Note: the PDK is modified. The flow below ran on ASAP7 with modified .lib files, in which the cells' delays, pin capacitances and power were randomly rescaled. The results are therefore not those of the original ASAP7. The other PDK files (.lef, .gds, wire RC) are unchanged.

## config.mk

```make
export PLATFORM = asap7
export DESIGN_NAME = dac_trigger_scheduler
export DESIGN_NICKNAME = d
export VERILOG_FILES = /design/src/rtl/dac_sched_pkg.sv /design/src/rtl/dac_trigger_channel.sv /design/src/rtl/dac_trigger_scheduler.sv
export SDC_FILE = /design/constraint.sdc
export NUM_CORES = 1
export LEC_CHECK = 0
export BUFFER_PORTS_ARGS = -buffer_cell BUFx2_ASAP7_75t_R
export CAP_MARGIN = 30
export CORE_AREA = 1.2 1.2 24 24.2
export CORNER = TC
export DETAILED_ROUTE_END_ITERATION = 8
export DIE_AREA = 0 0 25.2 25.4
export GPL_ROUTABILITY_DRIVEN = 0
export HOLD_SLACK_MARGIN = 5.0
export PLACE_DENSITY = 0.83
export SLEW_MARGIN = 20
export SYNTH_ARGS = -nofsm -noshare
export SYNTH_HDL_FRONTEND = slang
export SYNTH_SLANG_ARGS = --single-unit
export TC_NLDM_LIB_FILES = /design/modified/asap7sc7p5t_AO_RVT_TT_nldm_211120.lib /design/modified/asap7sc7p5t_INVBUF_RVT_TT_nldm_220122.lib /design/modified/asap7sc7p5t_OA_RVT_TT_nldm_211120.lib /design/modified/asap7sc7p5t_SIMPLE_RVT_TT_nldm_211120.lib /design/modified/asap7sc7p5t_SEQ_RVT_TT_nldm_220123.lib
export TNS_END_PERCENT = 30
```

## constraint.sdc

```tcl
# times in ps, capacitances in fF
create_clock -name dataclk -period 890 [get_ports dataclk]
set_input_delay 178 -clock dataclk [delete_from_list [all_inputs] [get_ports dataclk]]
set_output_delay 178 -clock dataclk [all_outputs]
set_load 3 [all_outputs]
```

## src/rtl/dac_sched_pkg.sv

```systemverilog
// Shared types and sizing for the DAC trigger scheduler.
package dac_sched_pkg;
  localparam int NUM_DAC   = 8;
  localparam int DAC_IDX_W = 3;
  localparam int WIDTH_W   = 16;

  typedef enum logic [1:0] {IDLE, ARMED, ACTIVE, HOLDOFF} dac_state_e;

  // Frame count to load at pulse start; width 0 behaves as width 1.
  function automatic logic [WIDTH_W-1:0] pulse_last(input logic [WIDTH_W-1:0] w);
    return (w == '0) ? '0 : w - WIDTH_W'(1);
  endfunction
endpackage

```

## src/rtl/dac_trigger_channel.sv

```systemverilog
// One DAC's trigger sequencer: armed on grant, pulses for N frames, then blanks.
module dac_trigger_channel
  import dac_sched_pkg::*;
#(
  parameter int HOLDOFF_FRAMES = 2
) (
  input  logic               dataclk,
  input  logic               reset,
  input  logic               enable,
  input  logic               frame_tick,
  input  logic               grant,
  input  logic               abort,
  input  logic [WIDTH_W-1:0] width,
  output logic               idle,
  output logic               trig_value,
  output logic               trig_bypass,
  output logic               busy
);
  localparam logic [WIDTH_W-1:0] HOLD_LAST =
    WIDTH_W'(HOLDOFF_FRAMES > 0 ? HOLDOFF_FRAMES - 1 : 0);

  dac_state_e         state, state_nxt;
  logic [WIDTH_W-1:0] cnt, cnt_nxt, last, last_nxt;
  logic               kill;

  assign kill = !enable || abort;
  assign idle = (state == IDLE);

  always_comb begin
    state_nxt = state;
    cnt_nxt   = cnt;
    last_nxt  = last;
    if (kill) begin
      state_nxt = IDLE;
    end else begin
      case (state)
        IDLE: if (grant) begin
          state_nxt = ARMED;
          last_nxt  = pulse_last(width);
        end
        ARMED: if (frame_tick) begin
          state_nxt = ACTIVE;
          cnt_nxt   = last;
        end
        ACTIVE: if (frame_tick) begin
          if (cnt == '0) begin
            if (HOLDOFF_FRAMES == 0) state_nxt = IDLE;
            else begin
              state_nxt = HOLDOFF;
              cnt_nxt   = HOLD_LAST;
            end
          end else cnt_nxt = cnt - WIDTH_W'(1);
        end
        HOLDOFF: if (frame_tick) begin
          if (cnt == '0) state_nxt = IDLE;
          else cnt_nxt = cnt - WIDTH_W'(1);
        end
        default: state_nxt = IDLE;
      endcase
    end
  end

  // Outputs trail the state by a cycle, but abort/disable drop them at once.
  always_ff @(posedge dataclk) begin
    if (!reset) begin
      state       <= IDLE;
      cnt         <= '0;
      last        <= '0;
      trig_value  <= 1'b0;
      trig_bypass <= 1'b0;
      busy        <= 1'b0;
    end else begin
      state       <= state_nxt;
      cnt         <= cnt_nxt;
      last        <= last_nxt;
      trig_value  <= !kill && (state == ACTIVE);
      trig_bypass <= !kill && (state == ACTIVE || state == HOLDOFF);
      busy        <= !kill && (state != IDLE);
    end
  end
endmodule

```

## src/rtl/dac_trigger_scheduler.sv

```systemverilog
// Round-robin sharing of the eight DAC trigger-bypass paths among NUM_REQ requesters.
module dac_trigger_scheduler
  import dac_sched_pkg::*;
#(
  parameter int NUM_REQ        = 4,
  parameter int FRAME_STATE    = 99,
  parameter int HOLDOFF_FRAMES = 2
) (
  input  logic                         dataclk,
  input  logic                         reset,
  input  logic                         enable,
  input  logic [31:0]                  main_state,
  input  logic [5:0]                   channel,
  input  logic [NUM_REQ-1:0]           req_valid,
  output logic [NUM_REQ-1:0]           req_ready,
  input  logic [DAC_IDX_W*NUM_REQ-1:0] req_dac,
  input  logic [WIDTH_W*NUM_REQ-1:0]   req_width,
  input  logic [NUM_DAC-1:0]           dac_abort,
  output logic [NUM_DAC-1:0]           Trigger_value,
  output logic [NUM_DAC-1:0]           Trigger_bypass,
  output logic [NUM_DAC-1:0]           dac_busy,
  output logic                         frame_tick
);
  localparam int PTR_W = $clog2(NUM_REQ);

  logic [NUM_REQ-1:0][DAC_IDX_W-1:0] dac_sel;
  logic [NUM_REQ-1:0][WIDTH_W-1:0]   wid_sel;
  logic [NUM_REQ-1:0]                elig;
  logic [NUM_DAC-1:0]                idle, grant;
  logic [WIDTH_W-1:0]                grant_width;
  logic [PTR_W-1:0]                  ptr, ptr_nxt, idx;
  logic [PTR_W:0]                    sum;
  logic                              found;

  assign dac_sel = req_dac;
  assign wid_sel = req_width;

  always_comb begin
    elig = '0;
    for (int i = 0; i < NUM_REQ; i++)
      elig[i] = reset && enable && req_valid[i] && idle[dac_sel[i]] && !dac_abort[dac_sel[i]];
  end

  // First eligible requester at or after ptr, wrapping.
  always_comb begin
    req_ready = '0;
    ptr_nxt   = ptr;
    found     = 1'b0;
    sum       = '0;
    idx       = '0;
    for (int k = 0; k < NUM_REQ; k++) begin
      sum = {1'b0, ptr} + (PTR_W+1)'(k);
      if (sum >= (PTR_W+1)'(NUM_REQ)) sum = sum - (PTR_W+1)'(NUM_REQ);
      idx = sum[PTR_W-1:0];
      if (!found && elig[idx]) begin
        found          = 1'b1;
        req_ready[idx] = 1'b1;
        ptr_nxt        = (idx == PTR_W'(NUM_REQ - 1)) ? '0 : idx + PTR_W'(1);
      end
    end
  end

  // Only one grant per cycle, so a single width bus serves every channel.
  always_comb begin
    grant       = '0;
    grant_width = '0;
    for (int i = 0; i < NUM_REQ; i++)
      if (req_ready[i]) begin
        grant[dac_sel[i]] = 1'b1;
        grant_width       = wid_sel[i];
      end
  end

  always_ff @(posedge dataclk) begin
    if (!reset) begin
      ptr        <= '0;
      frame_tick <= 1'b0;
    end else begin
      ptr        <= ptr_nxt;
      frame_tick <= (main_state == 32'(FRAME_STATE)) && (channel == '0);
    end
  end

  for (genvar d = 0; d < NUM_DAC; d++) begin : g_dac
    dac_trigger_channel #(.HOLDOFF_FRAMES(HOLDOFF_FRAMES)) u_ch (
      .dataclk     (dataclk),
      .reset       (reset),
      .enable      (enable),
      .frame_tick  (frame_tick),
      .grant       (grant[d]),
      .abort       (dac_abort[d]),
      .width       (grant_width),
      .idle        (idle[d]),
      .trig_value  (Trigger_value[d]),
      .trig_bypass (Trigger_bypass[d]),
      .busy        (dac_busy[d])
    );
  end
endmodule
```

## asap7_excerpts/config.mk

```make
# Excerpt of asap7/config.mk
# The design's config.mk overrides what is set with ?=.
export DONT_USE_CELLS          = *x1p*_ASAP7* *xp*_ASAP7*
export DONT_USE_CELLS          += SDF* ICG*
export IO_PLACER_H             ?= M4
export IO_PLACER_V             ?= M5
export MIN_ROUTING_LAYER       ?= M2
export MIN_CLK_ROUTING_LAYER   ?= M4
export MAX_ROUTING_LAYER       ?= M7
```

## asap7_excerpts/tech.lef

```lef
# Excerpt of asap7/lef/asap7_tech_1x_201209.lef
LAYER M2
  TYPE ROUTING ;
  DIRECTION HORIZONTAL ;
  WIDTH 0.018 ;
  PITCH 0.045 0.036 ;
END M2
LAYER M3
  TYPE ROUTING ;
  DIRECTION VERTICAL ;
  PITCH 0.036 ;
  WIDTH 0.018 ;
END M3
LAYER M4
  TYPE ROUTING ;
  DIRECTION HORIZONTAL ;
  PITCH 0.048 ;
  WIDTH 0.024 ;
END M4
LAYER M5
  TYPE ROUTING ;
  DIRECTION VERTICAL ;
  PITCH 0.048 ;
  WIDTH 0.024 ;
END M5
LAYER M6
  TYPE ROUTING ;
  DIRECTION HORIZONTAL ;
  PITCH 0.064 ;
  WIDTH 0.032 ;
END M6
LAYER M7
  TYPE ROUTING ;
  DIRECTION VERTICAL ;
  PITCH 0.064 ;
  WIDTH 0.032 ;
  TYPE ROUTING ;
  DIRECTION VERTICAL ;
END M7
# Excerpt of asap7/lef/asap7sc7p5t_28_R_1x_220121a.lef
SITE asap7sc7p5t
  CLASS CORE ;
  SIZE 0.054 BY 0.270 ;
END asap7sc7p5t
```

## asap7_excerpts/setRC.tcl

```tcl
# Excerpt of asap7/setRC.tcl
# kohm/um and fF/um, for estimates until the routed wires are extracted.
set_layer_rc -layer M2 -resistance 4.62311E-02 -capacitance 1.84542E-01
set_layer_rc -layer M3 -resistance 3.63251E-02 -capacitance 1.53955E-01
set_layer_rc -layer M4 -resistance 2.03083E-02 -capacitance 1.89434E-01
set_layer_rc -layer M5 -resistance 1.93005E-02 -capacitance 1.71593E-01
set_layer_rc -layer M6 -resistance 1.18619E-02 -capacitance 1.76146E-01
set_layer_rc -layer M7 -resistance 1.25311E-02 -capacitance 1.47030E-01
set_wire_rc -signal -resistance 3.23151E-02 -capacitance 1.73323E-01
set_wire_rc -clock -resistance 5.13971E-02 -capacitance 1.44549E-01
```

## asap7_excerpts/modified/cells.lib

```liberty
/* Modified .lib (not the original ASAP7 values) */
/* An excerpt, not the whole library; the values are the modified ones that the flow read. It holds,
   for a selection of cell families, the type with the most instances after synthesis of run 1. Some
   cells of the worst setup path after layout of run 1 are included. Delay tables are given for some
   arcs of that path, cut to the rows and columns near its slews and loads. Where several tables fit
   an arc's edges, the slowest sets its delay; tables that set no delay on this path are left out.
   The other tables are samples, cut to their first index points. All files have the units and
   conditions of the first. Everything else is left out. */
/* /design/modified/asap7sc7p5t_AO_RVT_TT_nldm_211120.lib (modified) */
library (asap7sc7p5t_AO_RVT_TT_nldm_211120) {
  delay_model : table_lookup;
  capacitive_load_unit (1,ff);
  leakage_power_unit : "1pW";
  time_unit : "1ps";
  voltage_unit : "1V";
  nom_voltage : 0.7;
  lu_table_template (delay_template_7x7_x1) {
    variable_1 : input_net_transition;
    variable_2 : total_output_net_capacitance;
  }
  power_lut_template (power_template_7x7_x1) {
    variable_1 : input_transition_time;
    variable_2 : total_output_net_capacitance;
  }
  cell (AO21x1_ASAP7_75t_R) {
    area : 0.08748;
    leakage_power () {
      value : 46.1065;
    }
    pin (Y) {
      direction : output;
      function : "(A1 * A2) + (B)";
      internal_power () {
        related_pin : "B";
        when : "(!A1 * !A2)";
        rise_power (power_template_7x7_x1) {
          index_1 ("5, 10");
          index_2 ("0.72, 1.44, 2.88");
          values ( \
            "0.129372, 0.134561, 0.13881", \
            "0.124047, 0.128943, 0.133348" \
          );
        }
      }
    }
    pin (A1) {
      direction : input;
      capacitance : 0.533784;
    }
    pin (A2) {
      direction : input;
      capacitance : 0.547219;
    }
    pin (B) {
      direction : input;
      capacitance : 0.547908;
    }
  }
  cell (AO22x1_ASAP7_75t_R) {
    area : 0.13122;
    pin (Y) {
      direction : output;
      function : "(A1 * A2) + (B1 * B2)";
      timing () {
        related_pin : "A2";
        timing_sense : positive_unate;
        timing_type : combinational;
        when : "(A1 * !B1 * B2)";
        cell_rise (delay_template_7x7_x1) {
          index_1 ("20, 40");
          index_2 ("0.72, 1.44");
          values ( \
            "41.7245, 47.4768", \
            "50.5649, 56.3992" \
          );
        }
      }
    }
    pin (A1) {
      direction : input;
      capacitance : 0.358355;
    }
    pin (A2) {
      direction : input;
      capacitance : 0.392233;
    }
    pin (B1) {
      direction : input;
      capacitance : 0.381055;
    }
    pin (B2) {
      direction : input;
      capacitance : 0.406504;
    }
  }
  cell (AOI211x1_ASAP7_75t_R) {
    area : 0.17496;
    pin (Y) {
      direction : output;
      function : "(!A1 * !B * !C) + (!A2 * !B * !C)";
      timing () {
        related_pin : "B";
        timing_sense : negative_unate;
        timing_type : combinational;
        when : "(!A1 * A2 * !C)";
        cell_rise (delay_template_7x7_x1) {
          index_1 ("20, 40, 80");
          index_2 ("1.44, 2.88, 5.76");
          values ( \
            "33.4049, 46.7959, 73.3273", \
            "40.3343, 54.841, 81.5223", \
            "50.3214, 67.7656, 97.5481" \
          );
        }
      }
    }
    pin (A1) {
      direction : input;
      capacitance : 0.788498;
    }
    pin (A2) {
      direction : input;
      capacitance : 0.868856;
    }
    pin (B) {
      direction : input;
      capacitance : 0.845445;
    }
    pin (C) {
      direction : input;
      capacitance : 0.925622;
    }
  }
  cell (AOI221x1_ASAP7_75t_R) {
    area : 0.20412;
    pin (Y) {
      direction : output;
      function : "(!A1 * !B1 * !C) + (!A1 * !B2 * !C) + (!A2 * !B1 * !C) + (!A2 * !B2 * !C)";
      timing () {
        related_pin : "A2";
        timing_sense : negative_unate;
        timing_type : combinational;
        when : "(A1 * !B1 * !B2 * !C)";
        cell_fall (delay_template_7x7_x1) {
          index_1 ("10, 20, 40, 80");
          index_2 ("0.72, 1.44, 2.88");
          values ( \
            "26.4867, 33.4412, 46.9688", \
            "30.1997, 37.1876, 50.6394", \
            "37.003, 44.5408, 58.428", \
            "47.5679, 56.5323, 71.9928" \
          );
        }
      }
    }
    pin (A1) {
      direction : input;
      capacitance : 0.846986;
    }
    pin (A2) {
      direction : input;
      capacitance : 0.802044;
    }
    pin (B1) {
      direction : input;
      capacitance : 0.846682;
    }
    pin (B2) {
      direction : input;
      capacitance : 0.807461;
    }
    pin (C) {
      direction : input;
      capacitance : 0.834484;
    }
  }
}
/* /design/modified/asap7sc7p5t_INVBUF_RVT_TT_nldm_220122.lib (modified) */
library (asap7sc7p5t_INVBUF_RVT_TT_nldm_211120) {
  lu_table_template (delay_template_7x7_x1) {
    variable_1 : input_net_transition;
    variable_2 : total_output_net_capacitance;
  }
  cell (BUFx2_ASAP7_75t_R) {
    area : 0.0729;
    leakage_power () {
      value : 88.6769;
    }
    pin (Y) {
      direction : output;
      function : "A";
    }
    pin (A) {
      direction : input;
      capacitance : 0.528936;
    }
  }
  cell (BUFx3_ASAP7_75t_R) {
    area : 0.08748;
    pin (Y) {
      direction : output;
      function : "A";
      timing () {
        related_pin : "A";
        timing_sense : positive_unate;
        timing_type : combinational;
        cell_fall (delay_template_7x7_x1) {
          index_1 ("40, 80");
          index_2 ("2.88, 5.76, 11.52, 23.04");
          values ( \
            "31.4743, 35.4504, 42.3488, 55.2918", \
            "40.4868, 44.6949, 51.8292, 64.8993" \
          );
        }
      }
    }
    pin (A) {
      direction : input;
      capacitance : 0.623294;
    }
  }
  cell (INVx1_ASAP7_75t_R) {
    area : 0.04374;
    leakage_power () {
      value : 26.091;
    }
    pin (Y) {
      direction : output;
      function : "!A";
      timing () {
        related_pin : "A";
        timing_sense : negative_unate;
        timing_type : combinational;
        cell_rise (delay_template_7x7_x1) {
          index_1 ("5, 10, 20");
          index_2 ("0.72, 1.44, 2.88");
          values ( \
            "6.28551, 8.95554, 14.1737", \
            "7.91642, 10.5705, 15.7547", \
            "10.5498, 13.8944, 19.2598" \
          );
        }
      }
    }
    pin (A) {
      direction : input;
      capacitance : 0.526939;
    }
  }
}
/* /design/modified/asap7sc7p5t_OA_RVT_TT_nldm_211120.lib (modified) */
library (asap7sc7p5t_OA_RVT_TT_nldm_211120) {
  lu_table_template (delay_template_7x7_x1) {
    variable_1 : input_net_transition;
    variable_2 : total_output_net_capacitance;
  }
  cell (OA21x2_ASAP7_75t_R) {
    area : 0.10206;
    leakage_power () {
      value : 81.7981;
    }
    pin (Y) {
      direction : output;
      function : "(A1 * B) + (A2 * B)";
      timing () {
        related_pin : "A1";
        timing_sense : positive_unate;
        timing_type : combinational;
        cell_rise (delay_template_7x7_x1) {
          index_1 ("5, 10");
          index_2 ("1.44, 2.88");
          values ( \
            "20.4039, 23.9713", \
            "21.8751, 25.4401" \
          );
        }
      }
    }
    pin (A1) {
      direction : input;
      capacitance : 0.532497;
    }
    pin (A2) {
      direction : input;
      capacitance : 0.561495;
    }
    pin (B) {
      direction : input;
      capacitance : 0.549748;
    }
  }
}
/* /design/modified/asap7sc7p5t_SIMPLE_RVT_TT_nldm_211120.lib (modified) */
library (asap7sc7p5t_SIMPLE_RVT_TT_nldm_211120) {
  lu_table_template (delay_template_7x7_x1) {
    variable_1 : input_net_transition;
    variable_2 : total_output_net_capacitance;
  }
  power_lut_template (power_template_7x7_x1) {
    variable_1 : input_transition_time;
    variable_2 : total_output_net_capacitance;
  }
  cell (AND2x2_ASAP7_75t_R) {
    area : 0.08748;
    leakage_power () {
      value : 82.3823;
    }
    pin (Y) {
      direction : output;
      function : "(A * B)";
      internal_power () {
        related_pin : "B";
        rise_power (power_template_7x7_x1) {
          index_1 ("5, 10, 20");
          index_2 ("1.44, 2.88");
          values ( \
            "0.225875, 0.236101", \
            "0.221512, 0.231626", \
            "0.213654, 0.219523" \
          );
        }
      }
    }
    pin (A) {
      direction : input;
      capacitance : 0.502659;
    }
    pin (B) {
      direction : input;
      capacitance : 0.547375;
    }
  }
  cell (AND3x1_ASAP7_75t_R) {
    area : 0.08748;
    pin (Y) {
      direction : output;
      function : "(A * B * C)";
      timing () {
        related_pin : "C";
        timing_sense : positive_unate;
        timing_type : combinational;
        cell_rise (delay_template_7x7_x1) {
          index_1 ("5, 10, 20, 40");
          index_2 ("0.72, 1.44, 2.88, 5.76");
          values ( \
            "30.2921, 35.1654, 43.5754, 58.9212", \
            "31.5697, 36.4347, 44.8341, 60.1927", \
            "33.8465, 38.6988, 47.0779, 62.4283", \
            "37.619, 42.5903, 51.0953, 66.52" \
          );
        }
      }
    }
    pin (A) {
      direction : input;
      capacitance : 0.613345;
    }
    pin (B) {
      direction : input;
      capacitance : 0.575136;
    }
    pin (C) {
      direction : input;
      capacitance : 0.574382;
    }
  }
  cell (NAND2x1_ASAP7_75t_R) {
    area : 0.08748;
    leakage_power () {
      value : 64.7772;
    }
    pin (Y) {
      direction : output;
      function : "(!A) + (!B)";
      timing () {
        related_pin : "A";
        timing_sense : negative_unate;
        timing_type : combinational;
        cell_rise (delay_template_7x7_x1) {
          index_1 ("5, 10");
          index_2 ("0.72, 1.44, 2.88");
          values ( \
            "12.3487, 15.8761, 22.7561", \
            "14.3901, 18.0333, 24.8903" \
          );
        }
      }
    }
    pin (A) {
      direction : input;
      capacitance : 1.16842;
    }
    pin (B) {
      direction : input;
      capacitance : 1.16859;
    }
  }
  cell (NOR2x1_ASAP7_75t_R) {
    area : 0.08748;
    leakage_power () {
      value : 49.2377;
    }
    pin (Y) {
      direction : output;
      function : "(!A * !B)";
      timing () {
        related_pin : "A";
        timing_sense : negative_unate;
        timing_type : combinational;
        cell_rise (delay_template_7x7_x1) {
          index_1 ("5, 10");
          index_2 ("0.72, 1.44, 2.88");
          values ( \
            "9.49606, 12.3667, 18.0219", \
            "11.0345, 13.9278, 19.6124" \
          );
        }
      }
    }
    pin (A) {
      direction : input;
      capacitance : 0.951292;
    }
    pin (B) {
      direction : input;
      capacitance : 0.966321;
    }
  }
  cell (OR3x1_ASAP7_75t_R) {
    area : 0.08748;
    leakage_power () {
      value : 78.0413;
    }
    pin (Y) {
      direction : output;
      function : "(A) + (B) + (C)";
      timing () {
        related_pin : "A";
        timing_sense : positive_unate;
        timing_type : combinational;
        cell_rise (delay_template_7x7_x1) {
          index_1 ("5, 10");
          index_2 ("0.72, 1.44, 2.88");
          values ( \
            "13.5708, 16.6923, 22.6243", \
            "15.28, 18.3956, 24.337" \
          );
        }
      }
    }
    pin (A) {
      direction : input;
      capacitance : 0.591509;
    }
    pin (B) {
      direction : input;
      capacitance : 0.553062;
    }
    pin (C) {
      direction : input;
      capacitance : 0.553348;
    }
  }
  cell (XNOR2x2_ASAP7_75t_R) {
    area : 0.16038;
    leakage_power () {
      value : 156.114;
    }
    pin (Y) {
      direction : output;
      function : "(A * B) + (!A * !B)";
      timing () {
        related_pin : "A";
        timing_sense : negative_unate;
        timing_type : combinational;
        when : "!B";
        cell_fall (delay_template_7x7_x1) {
          index_1 ("10, 20");
          index_2 ("5.76, 11.52, 23.04");
          values ( \
            "76.9266, 94.4698, 127.241", \
            "82.2216, 99.7782, 132.523" \
          );
        }
      }
    }
    pin (A) {
      direction : input;
      capacitance : 0.84621;
    }
    pin (B) {
      direction : input;
      capacitance : 0.818103;
    }
  }
}
/* /design/modified/asap7sc7p5t_SEQ_RVT_TT_nldm_220123.lib (modified) */
library (asap7sc7p5t_SEQ_RVT_TT_nldm_220123) {
  lu_table_template (delay_template_7x7) {
    variable_1 : input_net_transition;
    variable_2 : total_output_net_capacitance;
  }
  power_lut_template (passive_power_template_7x1) {
    variable_1 : input_transition_time;
  }
  cell (DFFHQNx1_ASAP7_75t_R) {
    area : 0.2916;
    leakage_power () {
      value : 144.734;
    }
    pin (QN) {
      direction : output;
      function : "IQN";
      timing () {
        related_pin : "CLK";
        timing_sense : non_unate;
        timing_type : rising_edge;
        cell_rise (delay_template_7x7) {
          index_1 ("5, 10, 20");
          index_2 ("5.76, 11.52, 23.04");
          values ( \
            "91.9831, 121.763, 179.284", \
            "94.1643, 123.944, 181.46", \
            "98.2718, 128.051, 185.573" \
          );
        }
      }
    }
    pin (CLK) {
      direction : input;
      capacitance : 0.52221;
      internal_power () {
        when : "(!D * !QN)";
        fall_power (passive_power_template_7x1) {
          index_1 ("5, 10, 20");
          values ( \
            "0.665651, 0.66167, 0.654827" \
          );
        }
      }
    }
    pin (D) {
      direction : input;
      capacitance : 0.614704;
    }
    ff (IQN,IQNN) {
      clocked_on : "CLK";
      next_state : "!D";
    }
  }
}
```

(results with the modified .lib)
Yosys cells after proc, flatten, opt, wreduce, memory -nomap -nowiden
Index checks and enable logic that the tools add are counted.

word-level totals
  input bits = 129
  word-level logic and storage cells = 503
  bits in registers = 299

cells by class
  bitwise logic cells = 15
  eq/ne operators = 85
  magnitude comparators = 20
  reductions and logical operators = 148
  mux-type cells = 165
  add/subtract/negate cells = 20

operators by type and width
  cell                                                                      count
  16-bit two-way mux                                                        45
  16-bit case mux with 3 select lines                                       8
  16-bit logical NOT                                                        9
  16-bit by 1-bit subtractor with 16-bit output (second input constant)     9
  2-bit two-way mux                                                         53
  6-bit AND reduction                                                       16
  2-bit inequality test (second input constant)                             40
  2-bit case mux with 4 select lines                                        8
  1-bit logical AND                                                         49
  2-bit == test (second input constant)                                     20
  32-bit by 7-bit == test with 1-bit output (second input constant)         1
  8-bit two-way mux                                                         4
  2-bit by 1-bit inequality test with 1-bit output (second input constant)  16
  1-bit binary-select mux with 3-bit select                                 8
  8-bit OR                                                                  3
  3-bit AND reduction                                                       8
  3-bit nonzero test                                                        8
  1-bit two-way mux                                                         23
  2-bit by 1-bit == test with 1-bit output (second input constant)          8
  1-bit logical NOT                                                         16
  2-bit logical NOT                                                         8
  1-bit logical OR                                                          16
  3-bit by 4-bit < comparator with 1-bit output (second input constant)     4
  4-bit two-way mux                                                         4
  other kinds (18)                                                          69

Logic depth before layout (Yosys ltp)
Gate-level depths: netlist of run 1.

  word-level depth = 26
  gate-level depth with buffers = 19

Modules after synthesis
A second synthesis of run 1 with hierarchy kept.

unflattened totals
  cells, all modules = 2526
  area, all modules = 308.615 µm²

modules (own cells, without submodules)
  module                 times used  cells an instance  area an instance (µm²)
  dac_trigger_channel    8           280                34.759
  dac_trigger_scheduler  1           286                30.545

Worst setup path before layout of run 1
OpenSTA, ideal clock, no wires.

  path kind = in2reg
  start point = in reset
  end point = reg g_dac[0].u_ch.last[13]
  data arrival time = 914.6 ps
  data required time = 883.2 ps
  setup time = 6.8 ps
  stages on the path = 16
  setup slack = -31.4 ps
  path through = BUFx3 > AND2x2 > NAND2x1 > AO221x1 > AOI221x1 > AO22x1 > AOI221x1 > BUFx3 > AO222x2 > AOI211x1 > AND4x2 > AND3x4 > AND3x4 > XNOR2x2 > AO32x1 > BUFx2

on the way
  word-level cells in the longest chain between the ends = 24
  elaborated cells between the ends (all ways) = 52
  those cells by class = add/sub (1); mux (24); bitwise (6); reduce/logical (21)

ends and longest elaborated chain
  what                                                                                                RTL line                     RTL
  start: declaration                                                                                  dac_trigger_scheduler.sv:10  input logic reset,
  parallel branches: the longest is 24 deep, another holds 1-bit binary-select mux with 2-bit select  -
  end signal: assignment                                                                              dac_trigger_channel.sv:75    last <= last_nxt;
  end: declaration                                                                                    dac_trigger_channel.sv:23    logic [WIDTH_W-1:0] cnt, cnt_nxt, last, last_nxt;

Parallel ways; which one is timed is not known. The select of a mux whose other input is x is not followed.
A chain may end at the register's enable or synchronous reset.

Worst setup path in the final report of run 1
  start point = reg g_dac[1].u_ch.state[0]
  end point = reg g_dac[1].u_ch.last[13]

on the way
  word-level cells in the longest chain between the ends = 25
  elaborated cells between the ends (all ways) = 56
  those cells by class = add/sub (1); mux (32); bitwise (6); reduce/logical (17)

ends and longest elaborated chain
  what                                                                                                RTL line                                              RTL
  start: declaration                                                                                  dac_trigger_channel.sv:22                             dac_state_e state, state_nxt;
  start signal: assignment                                                                            dac_trigger_channel.sv:73                             state <= state_nxt;
  2-bit logical NOT (*)                                                                               dac_trigger_channel.sv:27, dac_trigger_channel.sv:36
  parallel branches: the longest is 24 deep, another holds 1-bit binary-select mux with 3-bit select  -
  end signal: assignment                                                                              dac_trigger_channel.sv:75
  end: declaration                                                                                    dac_trigger_channel.sv:23

Mark *: on every way between the ends. The select of a mux whose other input is x is not followed.

Use of the excerpt's cells after synthesis of run 1
cells by type
  cell type                      count  total area (µm²)
  DFFHQNx1                       299    87.188
  AO21x1                         254    22.220
  INVx1                          207    9.054
  AND2x2                         200    17.496
  BUFx2                          199    14.507
  OA21x2                         159    16.228
  AND3x1                         147    12.860
  NOR2x1                         144    12.597
  NAND2x1                        87     7.611
  OR3x1                          44     3.849
  AO22x1                         30     3.937
  XNOR2x2                        16     2.566
  BUFx3                          13     1.137
  AOI221x1                       11     2.245
  AOI211x1                       7      1.225
  types not in the excerpt (28)  390    46.292
  all cells                      2207   261.011

Slew, load and delay along the final worst setup path of run 1
With extracted wires. A load is pins plus wire; the timer also models wire resistance, so a delay can differ from the table's value at that load.

launch
  path kind = reg2reg
  clock arrival at the launching flip-flop = 94.1 ps

arc by arc
  cell type  timing arc  edges       wire delay to the input (ps)  input slew (ps)  fanout  output load (fF)  cell delay (ps)  arrival at the output (ps)
  DFFHQNx1   CLK->QN     rise->rise  0.0                           18.9             11      10.74             122.7            216.8
  AND3x1     B->Y        rise->rise  1.8                           135.3            1       0.68              53.8             272.3
  AO21x1     B->Y        rise->rise  0.1                           19.2             1       0.78              29.4             301.8
  AND3x1     C->Y        rise->rise  0.1                           19.4             2       1.95              41.5             343.3
  AO211x2    C->Y        rise->rise  0.1                           30.5             2       1.63              47.6             391.1
  AO22x1     A2->Y       rise->rise  0.2                           22.7             1       1.13              46.2             437.5
  AOI221x1   A2->Y       rise->fall  0.1                           26.3             1       0.70              32.1             469.7
  BUFx3      A->Y        fall->fall  0.1                           55.0             7       6.42              39.0             508.7
  AO222x2    C1->Y       fall->fall  1.8                           22.8             1       0.98              68.1             578.6
  AOI211x1   B->Y        fall->rise  0.1                           21.9             2       1.84              37.7             616.4
  AND4x2     B->Y        rise->rise  0.2                           54.8             2       2.04              61.2             677.8
  AND3x4     C->Y        rise->rise  0.2                           26.1             2       2.25              40.6             718.6
  AND3x4     C->Y        rise->rise  0.4                           16.9             2       1.50              37.1             756.1
  XNOR2x2    A->Y        rise->fall  0.1                           14.5             8       10.36             92.0             848.2
  AO32x1     B1->Y       fall->fall  3.2                           78.2             1       0.75              77.3             928.7

end of the path
  data arrival time = 928.8 ps
  data required time = 967.6 ps
  setup slack = 38.8 ps

(results with the modified .lib)
==> results of run 1 <==
## logic make-up after synthesis
family	after synthesis	synth area share, %
compound gates	736	30.34
xor+xnor	20	1.229
buf+inv	423	9.619
flops	299	33.40
simple gates	729	25.41
## worst register-to-register path, stage delays in order, from the launching register on
cell and delay, ps:
DFFHQNx1 123, AND3x1 56, AO21x1 29, AND3x1 42
AO211x2 48, AO22x1 46, AOI221x1 32, BUFx3 39
AO222x2 70, AOI211x1 38, AND4x2 61, AND3x4 41
AND3x4 38, XNOR2x2 92, AO32x1 81
## layout by cell type, fill, tap and decap left out, types with 5 or more instances in the layout
cell type,count
AND2x2,198
AND2x4,5
AND3x1,147
AND4x1,31
AND5x1,15
AO21x1,253
AO221x1,12
AO222x2,5
AO22x1,30
AO32x1,126
AOI211x1,7
AOI21x1,67
AOI221x1,11
BUFx16f,16
BUFx2,156
BUFx3,98
BUFx6f,5
DFFHQNx1,299
INVx1,209
INVx2,5
INVx3,5
NAND2x1,87
NOR2x1,144
NOR3x1,9
OA211x2,43
OA21x2,159
OAI21x1,9
OR2x2,19
OR3x1,44
OR4x1,16
XNOR2x2,16
## layer usage
| layer | global-route usage (%) | up-vias |
|---|---|---|
| M5 | 2.098 | 0 |
| M4 | 3.775 | 152 |
| M3 | 23.68 | 1768 |
| M6 | 0 | 0 |
| M1 | - | 7854 |
| M7 | 0 | - |
| M2 | 26.03 | 11200 |
## path summary, 6_finish.rpt
check / startpoint / cells after the start / end / slack, ps
worst max-delay path: g_dac[1].u_ch.state[0] / 14 / g_dac[1].u_ch.last[13] / 39
worst min-delay path: g_dac[6].u_ch.last[15] / 2 / g_dac[6].u_ch.cnt[15] / 78
worst max register to register: g_dac[1].u_ch.state[0] / 14 / g_dac[1].u_ch.last[13] / 39
worst min register to register: g_dac[6].u_ch.last[15] / 2 / g_dac[6].u_ch.cnt[15] / 78
## metrics by stage
step	TNS, ps	area [um^2]
floorplan	-100.7	261.4
global placement	-129.2	270.9
detailed placement	-470.7	270.9
CTS	0	277.8
global route	0	277.8
finish	0	277.8
## power by group
| group | switching (mW) | internal (mW) |
|---|---|---|
| registers | 0.00214 | 0.471 |
| clock network | 0.154 | 0.155 |
| logic | 0.0927 | 0.0755 |
| total | 0.249 | 0.701 |
## flip-flops by register name, summed over array words and instances (netlist names)
| name | count |
|---|---|
| g_dac.u_ch.trig_bypass | 8 |
| g_dac.u_ch.last | 128 |
| g_dac.u_ch.cnt | 128 |
| g_dac.u_ch.state | 16 |
| g_dac.u_ch.busy | 8 |
| ptr | 2 |
| g_dac.u_ch.trig_value | 8 |
| frame_tick | 1 |
## layout make-up
cell class,count,area (um^2)
tap,168,4.899
fill,2472,237.8
timing repair buffer,260,20.78
multi-input combinational,1485,148.9
inverter,209,9.200
clock buffer,19,5.657
clock inverter,13,1.225
sequential,299,87.19
==> impl_metrics.ini, run 1 <==
[floorplanning]
initial_core_util_pct = 50.62
die_w_um = 25.20
die_h_um = 25.40
ioPinCount = 158
core_um2 = 515.6
dieArea_um2 = 640.1
fp-row-count = 84

[sta]
fmax_mhz = 1175
worst_slew_pin_slew_ps = 245.8
fin_ws_ps = 38.81
fin_worst_hold_slack_ps = 78.50
hold_viol_final = 0
period_minus_slack_ps = 851.2
slew_violations = 0
rsz0062_at_grt = false
slew_headroom_pct = 23.18
clock_skew_ps = 14.19
timing.final.crit_share_pct = 95.64
setup_violations = 0

[clocking]
postCtsHoldBufs = 0
post-cts-setup-buffers = 0
cts-root-buf = BUFx8
cts_htree_levels = 1
tritoncts = done
cts_resized = 0
cts_sinks = 299
clk_pin_slew_ps = 23
cts_buffer_depth = 3
clock_latency_ps = 97
cts_buffers = 18

[critical_path]
crit_path_max_fanout = 11
start_kind = flop
path_class = reg -> reg
cp-end-kind = flop
cp_num_buf_inv = 1
critical-path-max-stage-delay_ps = 123
critPathRequiredTime_ps = 968
crit_slowest_cell = DFFHQNx1
crit_chain = AND3x1 > AO21x1 > AND3x1 > AO211x2 > AO22x1 > AOI221x1 > BUFx3 > AO222x2 > AOI211x1 > AND4x2 > AND3x4 > AND3x4 > XNOR2x2 > AO32x1
worst_path_dominant_cell_family = compound AO/OA/AOI/OAI gates
crit_arrival_ps = 929

[status]
status = finished clean

[final_layout]
utilization_pct = 53.88
final_nets = 2402
finalNonFillerCells = 2453
diodes = 0
area_growth_pct = 6.441
drive_gt1_share_pct = 33.13

[power]
total_power_mw = 0.9503
cellLeakagePower_nw = 160.3
vdd_drop_max_uv = 1576
pwr_density_cell_nw_per_um2 = 3420

[placement]
portBuffers = 157
dp_cells = 2421
place_ws_ps = -17.26
dp_hpwl_um = 4594

[logic_synthesis]
yosysWarnings = 1
synth_most_common_cell = DFFHQNx1
synth_cells = 2207
ys.flop_type = DFFHQNx1
synth_area_leader_cell = DFFHQNx1
synth.area.top_cells = DFFHQNx1 (33%), AO21x1 (8.5%), AND2x2 (6.7%)
netlist_area_um2 = 261.0
yosysTopAreaCellShare_pct = 33.40
syn_avg_cell_area_um2 = 0.1183
async_flop_share_pct = 0
synth_commonest_cells = DFFHQNx1 (299), AO21x1 (254), INVx1 (207), AND2x2 (200), BUFx2 (199)
ys_seq_area_share_pct = 33.40
synth_nets = 2336
synth_seq_cells = 299
ys_types = 43

[grt]
grt_pass1_vias = 18320
grt_pass1_wl_um = 9658
grt_max_degree = 111
grt.overflow.total = 0
grtUsageTotal_pct = 11.47

[detailed_routing]
vias_per_cell = 8.552
drtIter0Drc = 582
drt_pass1_iterations = 4
drt-total-wl_um = 6410
wl_per_cell_um = 2.613
drt-m2-wl_um = 2153
wl_m3_um = 3144
ant_nets = 0
highest_layer = M5
drcViolationCount = 0
vias = 20980
route.m4.wl_um = 947

[run]
drv_cap = 0

[min_path]
worst_hold_path_type = reg -> reg
Power figures use the tool's default switching activity.
==> run 2: changes to the inputs <==
--- a/config.mk
+++ b/config.mk
@@ -13,7 +13,8 @@
 export DIE_AREA = 0 0 25.2 25.4
 export GPL_ROUTABILITY_DRIVEN = 0
 export HOLD_SLACK_MARGIN = 5.0
-export PLACE_DENSITY = 0.83
+export MAX_ROUTING_LAYER = M5
+export PLACE_DENSITY = 0.85
 export SLEW_MARGIN = 20
 export SYNTH_ARGS = -nofsm -noshare
 export SYNTH_HDL_FRONTEND = slang
(results with the modified .lib)
==> run 2 against run 1 <==
Wire length fell by 0.97%. Setup slack improved by 2.3 ps. Power rose by 0.61%. Maximum frequency is 0.28% higher. Critical path depth did not move. Cell area rose by 0.38%. Register-to-register slack better by 2 ps. Die area unchanged. Via count increased by 0.12%. Flip-flop and latch count unchanged. Global-route usage up 3.4 points. Clock power about the same.
==> impl_metrics.ini, run 2 (synthesized netlist as in run 1, its figures left out) <==
[status]
status = finished clean

[detailed_routing]
drt-m2-wl_um = 2169
drt-total-wl_um = 6348
route.m4.wl_um = 904
vias = 21000
drcViolationCount = 0
drt_pass1_iterations = 5
ant_nets = 0
drtIter0Drc = 727
wl_m3_um = 3107
vias_per_cell = 8.544
wl_per_cell_um = 2.583

[grt]
gr-usage-m2_pct = 26.54
grt_pass1_vias = 18480
grt_use_m4_pct = 2.969
grtUsageTotal_pct = 14.82
grt_pass1_wl_um = 9586
grt_use_m3_pct = 23.58
grt_max_degree = 198
grt-busiest-layer = M2
grt.overflow.total = 0

[final_layout]
drive_gt1_share_pct = 33.28
area_growth_pct = 6.848
fillCellCount = 2464
reg_top3 = g_dac.u_ch.cnt x128, g_dac.u_ch.last x128, g_dac.u_ch.state x16
mostFrequentLayoutCells = DFFHQNx1 (299), AO21x1 (253), INVx1 (209)
final_nets = 2408
diodes = 0
utilization_pct = 54.09
final_common_cell = DFFHQNx1

[min_path]
worst_hold_path_type = reg -> reg

[sta]
tns_ps = 0
worst_slew_pin_slew_ps = 228.5
slew_violations = 0
fmax_mhz = 1178
setup_violations = 0
timing.final.crit_share_pct = 95.38
slew_headroom_pct = 28.58
clock_skew_ps = 11.24
period_minus_slack_ps = 848.8
hold_viol_final = 0
rsz0062_at_grt = false

[critical_path]
cp-end-kind = flop
start_kind = flop
crit_arrival_ps = 928
path_class = reg -> reg
crit_path_max_fanout = 9
critPathRequiredTime_ps = 969

[placement]
portBuffers = 157
dp_hpwl_um = 4564

[floorplanning]
die_h_um = 25.40
die_w_um = 25.20
fp-row-count = 84
core_um2 = 515.6
dieArea_um2 = 640.1
ioPinCount = 158
initial_core_util_pct = 50.62

[clocking]
cts_buffers = 19
clk_pin_slew_ps = 19
tritoncts = done
cts_buffer_depth = 3
cts_resized = 0
post-cts-setup-buffers = 0
cts_sinks = 299
cts_htree_levels = 1
cts-root-buf = BUFx8
clock_latency_ps = 95
postCtsHoldBufs = 0

[power]
vdd_drop_max_uv = 1602
cellLeakagePower_nw = 161.5
pwr_density_cell_nw_per_um2 = 3428

[run]
drv_cap = 0
==> run 2: cell types whose count changed in the layout (fill, tap and decap cells not counted), sizes merged <==
| cell | previous run | this run |
|---|---|---|
| BUF | 279 | 284 |
| CKINVDC | 1 | 2 |
| INV | 221 | 220 |
==> run 2: worst paths after layout <==
kind / from / to / slack, ps / cells past startpoint
worst min register to register: g_dac[1].u_ch.last[15] / g_dac[1].u_ch.cnt[15] / 81 / 2
worst min-delay path: g_dac[1].u_ch.last[15] / g_dac[1].u_ch.cnt[15] / 81 / 2
worst max-delay path: g_dac[0].u_ch.state[0] / g_dac[1].u_ch.last[13] / 41 / 14
worst max register to register: g_dac[0].u_ch.state[0] / g_dac[1].u_ch.last[13] / 41 / 14
==> run 2: area by class of cell <==
cell class              count  area [um^2]  area share (%)
clock inverters            13        1.502          0.5385
inverters                 209        9.200           3.299
clock buffers              19        5.657           2.028
repair buffers            265        21.56           7.732
well taps                 168        4.899           1.757
flip-flops and latches    299        87.19           31.26
multi-input cells        1485        148.9           53.38
==> run 2: through the flow <==
stage	std cells	cell area [um^2]	power (mW)	hold slack (ps)	worst slack [ps]
after floorplan	2207	261.4	0.5970	81.70	-14.50
after global placement	2424	271.4	0.6573	84.68	-0.4095
after detailed placement	2424	271.4	0.6587	86.53	-18.44
after CTS	2456	278.6	0.9541	81.16	52.22
after global routing	2458	278.9	0.9699	82.90	31.22
final	2458	278.9	0.9561	81.06	41.16
==> run 2: power breakdown <==
| part | internal [mW] | switching, mW | leakage [nW] | total, mW |
|---|---|---|---|---|
| combinational | 0.0795 | 0.0918 | 114 | 0.171 |
| clock | 0.156 | 0.155 | 6.48 | 0.311 |
| sequential | 0.471 | 0.00215 | 41.2 | 0.474 |
==> run 2: critical path: stages (launching register included) <==
cell,delay [ps]
DFFHQNx1,102
AND2x2,65
AO21x1,43
AND3x1,43
AO211x2,48
AO22x1,45
AOI221x1,34
BUFx3,41
AO222x2,70
AOI211x1,35
AND4x2,60
AND3x4,40
AND3x4,37
XNOR2x2,88
AO32x1,73
==> run 2: routing by layer <==
| layer | up-vias | part of all wire [%] |
|---|---|---|
| M1 | 7865 | - |
| M2 | 11210 | 34 |
| M3 | 1774 | 49 |
| M4 | 156 | 14 |
| M5 | 0 | 2.6 |
| M6 | 0 | 0 |
| M7 | - | 0 |
==> run 3: changes to the inputs <==
--- a/config.mk
+++ b/config.mk
@@ -5,16 +5,17 @@
 export SDC_FILE = /design/constraint.sdc
 export NUM_CORES = 1
 export LEC_CHECK = 0
+export ABC_AREA = 1
 export BUFFER_PORTS_ARGS = -buffer_cell BUFx2_ASAP7_75t_R
 export CAP_MARGIN = 30
-export CORE_AREA = 1.2 1.2 24 24.2
+export CORE_AREA = 1.2 1.2 28 28.2
 export CORNER = TC
 export DETAILED_ROUTE_END_ITERATION = 8
-export DIE_AREA = 0 0 25.2 25.4
+export DIE_AREA = 0 0 29.2 29.4
 export GPL_ROUTABILITY_DRIVEN = 0
 export HOLD_SLACK_MARGIN = 5.0
 export MAX_ROUTING_LAYER = M5
-export PLACE_DENSITY = 0.85
+export PLACE_DENSITY = 0.74
 export SLEW_MARGIN = 20
 export SYNTH_ARGS = -nofsm -noshare
 export SYNTH_HDL_FRONTEND = slang
(results with the modified .lib)
==> run 3 against run 2 <==
Sequential share of layout area down 2.9 points. Core utilization down 11 points. Synthesized area is 12% higher.
==> impl_metrics.ini, run 3 <==
[min_path]
worst_hold_path_type = reg -> reg

[logic_synthesis]
synth_seq_cells = 299
yosysTopAreaCellShare_pct = 29.88
async_flop_share_pct = 0
ys_seq_area_share_pct = 29.88
synth_area_leader_cell = DFFHQNx1
ys.flop_type = DFFHQNx1
syn_avg_cell_area_um2 = 0.1136
yosysWarnings = 1
synth_commonest_cells = INVx1 (445), NOR2x1 (399), DFFHQNx1 (299), OAI21x1 (285), AO21x1 (230)
ys_types = 37
synth_most_common_cell = INVx1
synth.area.top_cells = DFFHQNx1 (30%), NOR2x1 (12%), OAI21x1 (11%)
netlist_area_um2 = 291.8
synth_cells = 2569
synth_nets = 2698

[detailed_routing]
drt-m2-wl_um = 2472
vias_per_cell = 7.016
ant_nets = 0
vias = 20150
drtIter0Drc = 361
drt_pass1_iterations = 4
wl_m3_um = 2958
route.m4.wl_um = 542
drt-total-wl_um = 6098
drcViolationCount = 0
wl_per_cell_um = 2.123

[final_layout]
reg_top3 = g_dac.u_ch.cnt x128, g_dac.u_ch.last x128, g_dac.u_ch.state x16
finish.instance_area_um2 = 307.4
finalNonFillerCells = 2872
mostFrequentLayoutCells = INVx1 (445), NOR2x1 (399), DFFHQNx1 (299)
final_common_cell = INVx1
fillCellCount = 3579
multi_input_area_um2 = 168.8
final_nets = 2742
regArea_um2 = 87.19
area_growth_pct = 5.341
drive_gt1_share_pct = 21.53
utilization_pct = 43.02
diodes = 0

[clocking]
postCtsHoldBufs = 0
post-cts-setup-buffers = 0
clk_pin_slew_ps = 19
cts_htree_levels = 1
cts_sinks = 299
cts_buffers = 18
clock_latency_ps = 93
tritoncts = done
cts_buffer_depth = 3
cts_resized = 0
cts-root-buf = BUFx8

[placement]
place_area_um2 = 299.4
dp_cells = 2839
place_ws_ps = 17.13
dp_hpwl_um = 4444
portBuffers = 157

[critical_path]
critPathRequiredTime_ps = 712
crit_path_max_fanout = 15
crit_arrival_ps = 663
cp-end-kind = primary output
path_class = reg -> out
start_kind = flop

[grt]
grtUsageTotal_pct = 10.85
grt_pass1_wl_um = 9366
grt.overflow.total = 0
grt_max_degree = 127
grt_pass1_vias = 18090

[sta]
slew_violations = 0
fmax_mhz = 1189
slew_headroom_pct = 22.77
rsz0062_at_grt = false
hold_viol_final = 0
fin_ws_ps = 48.80
fin_worst_hold_slack_ps = 74.15
period_minus_slack_ps = 841.2
worst_slew_pin_slew_ps = 247.1
timing.final.crit_share_pct = 94.52
tns_ps = 0
setup_violations = 0
clock_skew_ps = 10.12

[power]
p_sw_mw = 0.7604
vdd_drop_max_uv = 3052
pwr_density_cell_nw_per_um2 = 5748
seqPwrFrac_pct = 35.2
total_power_mw = 1.767
cellLeakagePower_nw = 160.0
power_frac_comb_pct = 47.3
swShare_pct = 43.04
p_int_mw = 1.006
pwr-share-clk_pct = 17.5

[floorplanning]
dieArea_um2 = 858.5
die_w_um = 29.20
core_um2 = 714.5
ioPinCount = 158
die_h_um = 29.40
fp-row-count = 99
initial_core_util_pct = 40.84

[status]
status = finished clean

[run]
drv_cap = 0
run 3: cell types whose count changed in the layout (fill, tap and decap cells not counted), moves of 25 or more:
cell     previous run  this run
NOR2x1            144       399
AO22x1             30         5
NOR3x1              9        57
INVx1             209       445
BUFx3              98        36
NOR2x2              0        31
NAND2x1            87       166
AND3x1            147        34
AND2x2            198        30
AO32x1            126         0
OAI21x1             9       285
OA21x2            159        96
OA211x2            43       107
run 3: path summary, 6_finish.rpt:
check / startpoint / endpoint / slack [ps] / cells past startpoint
max: g_dac[4].u_ch.state[1] / req_ready[3] / 49 / 14
min: g_dac[0].u_ch.last[15] / g_dac[0].u_ch.cnt[15] / 74 / 2
max reg2reg: g_dac[2].u_ch.state[1] / g_dac[6].u_ch.last[6] / 77 / 22
min reg2reg: g_dac[0].u_ch.last[15] / g_dac[0].u_ch.cnt[15] / 74 / 2
run 3: layout make-up:
cell class,count,area share (%)
multi-input combinational,1627,54.92
clock buffer,19,1.840
clock inverter,12,0.4648
inverter,468,6.802
timing repair buffer,199,5.260
tap,248,2.353
sequential,299,28.36
run 3: logic make-up after synthesis:
kind of cell | after synthesis | synth area share, %
AO/OA/AOI/OAI | 820 | 30.25
AND/OR/NAND/NOR | 790 | 26.66
buffers and inverters | 643 | 12.27
flip-flops | 299 | 29.88
XOR/XNOR | 17 | 0.9343
run 3: metal layers:
metal / up-vias / track usage [%] / share of wire (%)
M2: 10860 / 20.51 / 41
M4: 101 / 1.681 / 8.9
M6: 0 / - / 0
M1: 8277 / - / -
M3: 917 / 17.00 / 49
M7: - / - / 0
M5: 0 / 1.217 / 2.0
run 3: worst max-delay path, cell delays in order, from the launching register on:
cell	delay (ps)
DFFHQNx1	109
NAND2x2	67
NOR3x1	39
NOR2x1	19
NAND2x1	18
NOR2x2	20
NOR2x1	19
OAI21x1	17
NOR2x1	22
NOR2x2	23
OAI21x1	36
NOR3x2	55
NOR2x1	61
INVx3	27
BUFx2	31
run 3: power by group through the flow:
stage	Sequential, mW	Combinational, mW	Clock [mW]
final	0.622	0.835	0.309
after global routing	0.624	0.869	0.323
after CTS	0.623	0.833	0.312
after detailed placement	0.641	0.831	0
after global placement	0.641	0.828	0
after floorplan	0.627	0.691	0
